--- src/rtl/arith_loop_gen.sv ---
// -----------------------------------------------------------------------------
// arith_loop_gen
//
// Accumulation loop: on every accepted step, accumulator x is updated from
// counter y under a selectable arithmetic mode, then y advances by STEP and is
// clamped at LIMIT. Once y reaches LIMIT the block parks in DONE until rst or
// restart. Also tracks a sticky overflow/underflow flag and a step counter.
//
// Ports:
//   clk       in   1      clock, all state updates on the rising edge
//   rst       in   1      synchronous active-high reset
//   selector  in   1      step enable, sampled each cycle
//   restart   in   1      synchronous reload of initial values (below rst)
//   mode      in   2      00 wrap add, 01 saturating add, 10 wrap sub, 11 idle
//   x         out  WIDTH  accumulator
//   y         out  WIDTH  loop counter, never exceeds LIMIT
//   steps     out  WIDTH  accepted steps since reset/restart, wraps
//   ovf       out  1      sticky overflow/underflow flag
//   done      out  1      high while y == LIMIT
// -----------------------------------------------------------------------------
module arith_loop_gen #(
  parameter int WIDTH  = 15,
  parameter int LIMIT  = 250,
  parameter int STEP   = 1,
  parameter int X_INIT = 1,
  parameter int Y_INIT = 0
) (
  input  logic             clk,
  input  logic             rst,
  input  logic             selector,
  input  logic             restart,
  input  logic [1:0]       mode,
  output logic [WIDTH-1:0] x,
  output logic [WIDTH-1:0] y,
  output logic [WIDTH-1:0] steps,
  output logic             ovf,
  output logic             done
);

  typedef enum logic {
    ST_RUN  = 1'b0,
    ST_DONE = 1'b1
  } state_e;

  typedef enum logic [1:0] {
    MODE_WADD = 2'b00,
    MODE_SADD = 2'b01,
    MODE_WSUB = 2'b10,
    MODE_IDLE = 2'b11
  } mode_e;

  localparam logic [WIDTH-1:0] X_RST   = WIDTH'(X_INIT);
  localparam logic [WIDTH-1:0] Y_RST   = WIDTH'(Y_INIT);
  localparam logic [WIDTH:0]   LIMIT_E = (WIDTH+1)'(LIMIT);
  localparam logic [WIDTH:0]   STEP_E  = (WIDTH+1)'(STEP);

  state_e           state_q, state_d;
  logic [WIDTH-1:0] x_q, x_d;
  logic [WIDTH-1:0] y_q, y_d;
  logic [WIDTH-1:0] steps_q, steps_d;
  logic             ovf_q, ovf_d;

  logic             step_en;
  mode_e            mode_s;
  logic [WIDTH:0]   sum;
  logic [WIDTH:0]   y_sum;
  logic             y_hits_limit;

  assign mode_s = mode_e'(mode);

  // Shared arithmetic; both computed one bit wider so the carry is visible.
  assign sum          = {1'b0, x_q} + {1'b0, y_q};
  assign y_sum        = {1'b0, y_q} + STEP_E;
  assign y_hits_limit = (y_sum >= LIMIT_E);

  // ---------------------------------------------------------------------------
  // State register
  // ---------------------------------------------------------------------------
  // NOTE: sequential state uses non-blocking assignments so every register
  // samples the pre-edge values of the others, independent of block order.
  always_ff @(posedge clk) begin
    if (rst) state_q <= ST_RUN;
    else     state_q <= state_d;
  end

  // ---------------------------------------------------------------------------
  // Next-state logic
  // ---------------------------------------------------------------------------
  // NOTE: every combinational output gets a default first so no path leaves
  // it unassigned, which would otherwise infer a latch.
  always_comb begin
    state_d = state_q;
    if (restart)                     state_d = ST_RUN;
    else if (step_en && y_hits_limit) state_d = ST_DONE;
  end

  // ---------------------------------------------------------------------------
  // Output logic
  // ---------------------------------------------------------------------------
  // done follows the state register, which flips to DONE on the same edge that
  // writes LIMIT into y, so done == (y == LIMIT) by construction.
  always_comb begin
    step_en = (state_q == ST_RUN) && selector && (mode_s != MODE_IDLE);
    done    = (state_q == ST_DONE);
  end

  // ---------------------------------------------------------------------------
  // Datapath next-state
  // ---------------------------------------------------------------------------
  always_comb begin
    x_d     = x_q;
    y_d     = y_q;
    steps_d = steps_q;
    ovf_d   = ovf_q;

    if (restart) begin
      x_d     = X_RST;
      y_d     = Y_RST;
      steps_d = '0;
      ovf_d   = 1'b0;
    end else if (step_en) begin
      unique case (mode_s)
        MODE_WADD: begin
          x_d   = sum[WIDTH-1:0];
          ovf_d = ovf_q | sum[WIDTH];
        end
        MODE_SADD: begin
          x_d   = sum[WIDTH] ? '1 : sum[WIDTH-1:0];
          ovf_d = ovf_q | sum[WIDTH];
        end
        MODE_WSUB: begin
          x_d   = x_q - y_q;
          ovf_d = ovf_q | (x_q < y_q);
        end
        default: begin
          // MODE_IDLE never reaches here because step_en excludes it.
          x_d   = x_q;
          ovf_d = ovf_q;
        end
      endcase
      y_d     = y_hits_limit ? LIMIT_E[WIDTH-1:0] : y_sum[WIDTH-1:0];
      steps_d = steps_q + 1'b1;
    end
  end

  // ---------------------------------------------------------------------------
  // Datapath registers
  // ---------------------------------------------------------------------------
  always_ff @(posedge clk) begin
    if (rst) begin
      x_q     <= X_RST;
      y_q     <= Y_RST;
      steps_q <= '0;
      ovf_q   <= 1'b0;
    end else begin
      x_q     <= x_d;
      y_q     <= y_d;
      steps_q <= steps_d;
      ovf_q   <= ovf_d;
    end
  end

  assign x     = x_q;
  assign y     = y_q;
  assign steps = steps_q;
  assign ovf   = ovf_q;

endmodule

--- config.mk ---
export PLATFORM = ihp-sg13g2
export DESIGN_NAME = arith_loop_gen
export DESIGN_NICKNAME = d
export VERILOG_FILES = /design/src/rtl/arith_loop_gen.sv
export SDC_FILE = /design/constraint.sdc
export NUM_CORES = 1
export LEC_CHECK = 0
export BUFFER_PORTS_ARGS = -buffer_cell sg13g2_buf_2
export CORE_MARGIN = 18
export CORE_UTILIZATION = 50
export CTS_BUF_LIST = sg13g2_buf_8
export CTS_CLUSTER_SIZE = 5
export DETAILED_ROUTE_END_ITERATION = 12
export GPL_TIMING_DRIVEN = 0
export PLACE_DENSITY = 0.84
export SYNTH_ARGS = -nofsm -noshare
export SYNTH_HDL_FRONTEND = slang
export SYNTH_SLANG_ARGS = --single-unit
export TNS_END_PERCENT = 10
--- constraint.sdc ---
create_clock -name clk -period 1.5 [get_ports clk]
set_input_delay 0.225 -clock clk [delete_from_list [all_inputs] [get_ports clk]]
set_output_delay 0.225 -clock clk [all_outputs]
set_load 0.02 [all_outputs]
==> results of run 1 <==
worst min-delay path, cell delays in order (launching register included):
cell and delay (ps):
dfrbpq_1 170, nand2_1 30, o21ai_1 40
routing by layer:
metal | global-route usage, % | vias up
Metal1 | - | 1659
Metal2 | 24.9 | 1501
Metal3 | 13.2 | 203
Metal4 | 1.24 | 6
Metal5 | 0 | -
flip-flops by register name (all words and copies together), names as in the netlist:
signal,count
steps,15
ovf,1
y,8
done,1
x,15
layout make-up:
class | count | area (um^2)
tie cells | 47 | 341
repair buffers | 101 | 907
multi-input cells | 306 | 3100
plain buffers | 25 | 218
inverters | 21 | 116
clock inverters | 7 | 38.1
fillers | 520 | 3140
flip-flops and latches | 40 | 1970
clock buffers | 9 | 212
cells in the mapped netlist (3+ instances only):
cell	instances	area [um^2]
buf_1	21	152
and2_1	15	136
nor3_1	13	118
nor2b_1	9	81.6
a21oi_1	28	254
dfrbpq_1	40	1960
xnor2_1	19	276
or2_1	3	27.2
o21ai_1	42	381
or3_1	4	50.8
inv_1	21	114
a22oi_1	8	86.8
nand2_1	33	240
buf_4	3	43.5
nor2_1	48	348
nand4_1	10	109
nand3_1	15	136
and4_1	3	43.5
nor4_1	6	65.3
a221oi_1	10	145
xor2_1	7	102
nand2b_1	17	154
a21o_1	5	63.5
kinds of logic (layout without fill, tap and decap cells):
group | Yosys count | count (layout)
other cells | 2 | 47
mux | 1 | 1
buf+inv | 47 | 163
flops | 40 | 40
xor+xnor | 26 | 26
compound gates | 95 | 95
simple gates | 184 | 184
layout by cell type (no fill, tap or decap), types with 9 or more instances in the layout:
cell and n:
inv_1 27, nand2_1 30, a221oi_1 10, dfrbpq_1 32
nor3_1 9, xnor2_1 19, a21oi_1 23, buf_2 57
nand2b_1 16, nand4_1 10, buf_1 58, and2_1 15
o21ai_1 42, tiehi 40, nor2_1 43, buf_8 12
nand3_1 15
through the flow:
stage / util, % / hold slack [ps] / total power, W / TNS [ps] / worst slack [ps]
floorplan: - / 323 / 0.00154 / -51.1 / -15.0
global placement: 60.1 / 276 / 0.00157 / -2710 / -278
detailed placement: 61.2 / 283 / 0.00158 / -4640 / -380
CTS: 67.9 / 292 / 0.00234 / -54.1 / -18.7
global route: 68.8 / 324 / 0.00241 / -2450 / -218
finish: 68.8 / 288 / 0.00234 / -545 / -118
final timing paths:
check	slack, ps	to	from	cells after the start
min	290	ovf	ovf	2
max reg2reg	-120	x[5]	x[1]	11
max	-120	x[5]	x[1]	11
min reg2reg	290	ovf	ovf	2
report_power, final:
part | internal (W) | total (W) | switching [W]
combinational | 0.0000367 | 0.000125 | 0.0000878
sequential | 0.00145 | 0.00145 | 0.00000348
clock | 0.000455 | 0.000761 | 0.000306
what timing repair did:
action	4_1_cts	5_1_grt
cloned	0	0
pin swaps	29	17
setup endpoints to repair	23	24
resized for setup	36	15
setup buffers	32	9
==> results.md, run 1 <==
* DRT iter0 DRCs at ~290
* Layout Nets at around 560
* Final Hold Violating Endpoints at 0
* Syn Inst Count at 395
* Register area share after synthesis at 37.0%
* Placed cell areas at about 6200 um^2
* Clock skew at ~5.5 ps
* Hold Buf Count CTS at 0
* Critical-path top delay cell: dfrbpq_2
* Max-fanout violation count at 0
* Total Die Area at 19,300 um^2
* Fin crit share at 108%
* Max Freq at about 620 MHz
* Via density at 6.06
* Maximum Capacitance Violations at 0
* Port Buffer Count at 45
* Core Region at around 10,000 um^2
* Mux contribution to synthesized area at 0.343%
* DRC Markers at 0
* Distinct cells, synth at 35
* RSZ-0062 raised after global routing: true
* DP Wirelength at 9.39 mm
* Dpl cells at 501
* Tightest Pin Transition at roughly 390 ps
* Mapped Area at roughly 5300 um^2
* YS warnings at 1
* Most used cell, CP: o21ai_1
* Gr usage total at a little under a tenth
* # rows at 26
* WS Path Type: flip-flop to flip-flop
* Simple-gate area share of the yosys netlist at a little under a third
* Chip width at roughly 140 um
* Max incr delay on CP at roughly 210 ps
* Number of H-tree levels at 3
* CP Cell Sequence: nand2b_1, a221oi_1, buf_2, buf_1, o21ai_1, o21ai_1, nand3_1, o21ai_1, buf_1, and3_1, nor4_2
* Max-Slew Margin vs Limit at a little over four fifths
* Top Metal Used: Metal5
* Tap cells at 0
* Failing checks: negative setup slack
* GRT Residual Overflow at 0
* Antenna violations before repair at 0
* CP arrival at 1680 ps
* Skew-Pair Late Insertion Delay at around 180 ps
* Initial core utilization at between 50% and 60%
* Wirelength per Cell at roughly 24 um
* Synthesized area per cell at between 10 and 15 um^2
* # clock sinks at 40
* Peak supply drop at around 3.4 mV
* Top FF cell, synth: dfrbpq_1
* Area grow syn2layout at 30.5%
* Via Count at 3,369
* Worst path top cell family by delay: compound AO/OA/AOI/OAI gates
* Final non-filler cell total at 556
* Flop and latch count out of synthesis at 40
* Setup violations, final at 9
* Num ports at between 50 and 60
* Worst setup margin at -118 ps
* Worst Path Required at 1560 ps
* Clock root buffer: buf_8
* WL final at around 13 mm
* CP Capture Type: flip-flop
* Worst-path clk slew at about 30 ps
* Worst Path Max Fanout at 7
* Pleak at between 200 and 250 nW
* RD Place Congestion at approximately 0.49
* Min-Delay Path Class: flip-flop to flip-flop
* CTS Buffer Depth at 2
* CP Buf/Inv Count at 3
* Drt pass-1 iters at 5
* Antenna Cells at 0
* Routed Antenna Nets at 0
* P per Cell Area at ~340 nW/um^2
* DR WL Metal4 at 1.25 mm
* Largest net degree at the start of global routing at 9
* DIE HEIGHT at 139 um
* Final instance area at between 6000 and 7000 um^2
* Compound-cell area share of the yosys netlist at between 10% and 20%
* Number of global-route vias before repair at ~3,200
* Largest family of logic cells by synthesized area: simple AND/OR/NAND/NOR gates
* Share of layout cells above drive strength 1 at between 20 and 25%
* Startpoint types: flip-flop
* Routed wl Metal3 at around 5.3 mm
* Outcome: finished with violations
* CTS Buf Count at 9
* Slew Limit Fails at 0
* CTS tree: built
* First-pass GRT wire length at around 21 mm
* DRT Metal2 WL at roughly 6.6 mm
* Crit path time final at between 1500 and 2000 ps
* Xor/xnor cell area share of the yosys netlist at under 10%
Note: power is estimated with default switching activity, not from simulation.
==> run 2, diff against run 1 <==
--- a/config.mk
+++ b/config.mk
@@ -16,4 +16,4 @@
 export SYNTH_ARGS = -nofsm -noshare
 export SYNTH_HDL_FRONTEND = slang
 export SYNTH_SLANG_ARGS = --single-unit
-export TNS_END_PERCENT = 10
+export TNS_END_PERCENT = 30
==> run 2 against run 1 <==
The flow still finishes with violations (negative setup slack). Via count grew 0.92%. Critical endpoint is now x[12]. Largest power group unchanged. Sequential share of layout area hardly changed. Critical path depth stayed put. Clock skew is 2.5 ps higher.
==> results.md, run 2 (same netlist as run 1, synthesis figures left out) <==
* Pleak at 229 nW (-0.32%)
* Port Buffer Count at 45 (unchanged)
* Dpl cells at 501 (unchanged)
* Worst setup margin at -95.0 ps (+23.3 ps)
* Setup violations, final at 9 (unchanged)
* Via Count at 3,400 (+0.92%)
* Min-Delay Path Class: flip-flop to flip-flop
* Antenna Cells at 0 (unchanged)
* CP Capture Type: flip-flop
* DIE HEIGHT at 139 um (unchanged)
* Fillers at 522 (+0.38%)
* CTS Buf Count at 9 (unchanged)
* DP Wirelength at 9.06 mm (-3.4%)
* Failing checks: negative setup slack
* Worst Path Max Fanout at 8 (+1)
* P per Cell Area at 338 nW/um^2 (about the same)
* Clock skew at 8.02 ps (+2.49 ps)
* Tap cells at 0 (unchanged)
* DRT iter0 DRCs at 267 (-6.3%)
* Tightest Pin Transition at 368 ps (-21.3 ps)
* Number of global-route vias before repair at 3,111 (-4.0%)
* Crit path time final at 1600 ps (-23.3 ps)
* First-pass GRT wire length at 20.0 mm (-3.3%)
* Skew-Pair Late Insertion Delay at 180 ps (about the same)
* Area grow syn2layout at 30.5% (unchanged)
* Max-Slew Margin vs Limit at 85.3% (+0.85 points)
* GRT Residual Overflow at 0 (unchanged)
* Fin crit share at 106% (-1.6 points)
* Gr usage total at 9.05% (-0.34 points)
* Peak supply drop at 5.39 mV (+58%)
* Outcome: finished with violations
* CTS tree: built
* Power Total at 0.00234 W (about the same)
* Antenna violations before repair at 0 (unchanged)
* Clock root buffer: buf_8
* Startpoint types: flip-flop
* Layout Nets at 563 (+1.1%)
* CP arrival at 1620 ps (-60 ps)
* CTS Buffer Depth at 2 (unchanged)
* Max Freq at 627 MHz (+1.5%)
* Number of H-tree levels at 3 (unchanged)
* Max-fanout violation count at 0 (unchanged)
* RD Place Congestion at 0.494 (about the same)
* Chip width at 139 um (unchanged)
* Total Die Area at 19,300 um^2 (unchanged)
* Core Region at 10,000 um^2 (unchanged)
* Multi-input gate area at 3080 um^2 (-0.88%)
* Initial core utilization at 52.7% (unchanged)
* RSZ-0062 raised after global routing: true
* Placed cell areas at 6150 um^2 (unchanged)
* Slew Limit Fails at 0 (unchanged)
* Maximum Capacitance Violations at 0 (unchanged)
* Worst Path Required at 1530 ps (-30 ps)
* DRC Markers at 0 (unchanged)
* Via density at 6.05 (-0.16%)
* # clock sinks at 40 (unchanged)
* Worst Hold Depth at 2 (unchanged)
* Worst reg2reg path depth at 11 (unchanged)
* Final non-filler cell total at 562 (+1.1%)
* Final Hold Violating Endpoints at 0 (unchanged)
* Hold Buf Count CTS at 0 (unchanged)
* WS Path Type: flip-flop to flip-flop
* Num ports at 53 (unchanged)
* FF/Latch Area at 1980 um^2 (about the same)
* Share of layout cells above drive strength 1 at 19.6% (-0.93 points)
* # rows at 26 (unchanged)
* WL final at 12.9 mm (-2.5%)
* Routed Antenna Nets at 0 (unchanged)
* Worst-path clk slew at 30 ps (about the same)
* Wirelength per Cell at 23.0 um (-3.6%)
* Leading cell type in the layout, fill and taps excluded: buf_1
* Drt pass-1 iters at 5 (unchanged)
* Pre-CTS setup slack at -409 ps (-29.3 ps)
* Final instance area at 6910 um^2 (unchanged)
* Largest net degree at the start of global routing at 9 (unchanged)
* Most frequent cells in the layout: buf_1 (63), buf_2 (58), nor2_1 (44), o21ai_1 (42), tiehi (40)
==> run 2: cell type report <==
type                    count  share of cell area, %
flip-flops and latches     40                   28.6
plain buffers              25                   3.20
clock inverters             7                  0.551
clock buffers               9                   3.07
repair buffers            107                   13.5
inverters                  21                   1.65
multi-input cells         306                   44.5
tie cells                  47                   4.94
==> run 2: what timing repair did <==
| item | in CTS | in global routing |
|---|---|---|
| endpoints found under the setup margin | 23 | 23 |
| gates resized for setup | 34 | 13 |
| setup buffers | 33 | 14 |
| endpoints found under the hold margin | 0 | 0 |
| pin swaps | 23 | 13 |
==> run 2: metal layers <==
layer / up-vias / GRT usage [%] / wire (um)
Metal1: 1676 / - / -
Metal5: - / 0 / 69
Metal3: 253 / 12.9 / 5280
Metal2: 1467 / 24.3 / 6390
Metal4: 4 / 0.581 / 1170
==> run 2: final timing paths <==
kind / startpoint / to / slack, ps
min: ovf / ovf / 290
max reg2reg: y[7] / x[12] / -100
min reg2reg: ovf / ovf / 290
max: y[7] / x[12] / -100
==> run 2: power by group <==
group	internal (W)	switching [W]	total [W]
registers	0.00145	0.00000293	0.00145
clock network	0.000455	0.000307	0.000762
logic	0.0000374	0.0000869	0.000124
total	0.00194	0.000397	0.00234
==> run 2: metrics by stage <==
stage | hold slack [ps] | setup TNS, ps | utilization (%)
6_report | 292 | -484 | 68.8
5_1_grt | 326 | -2730 | 68.8
4_1_cts | 293 | -141 | 67.6
3_5_place_dp | 284 | -4630 | 61.2
3_3_place_gp | 276 | -2590 | 60.1
2_1_floorplan | 323 | -36.9 | -
==> run 2: worst max-delay path, cell delays in order (launching register included) <==
cell and delay [ps]:
dfrbpq_1 190, buf_2 100, buf_4 120, nand2_1 90, a21oi_2 110, nand3_1 120, nor4_2 220, nor2_2 80
buf_4 110, nand2_1 80, a21oi_1 50, a221oi_1 170
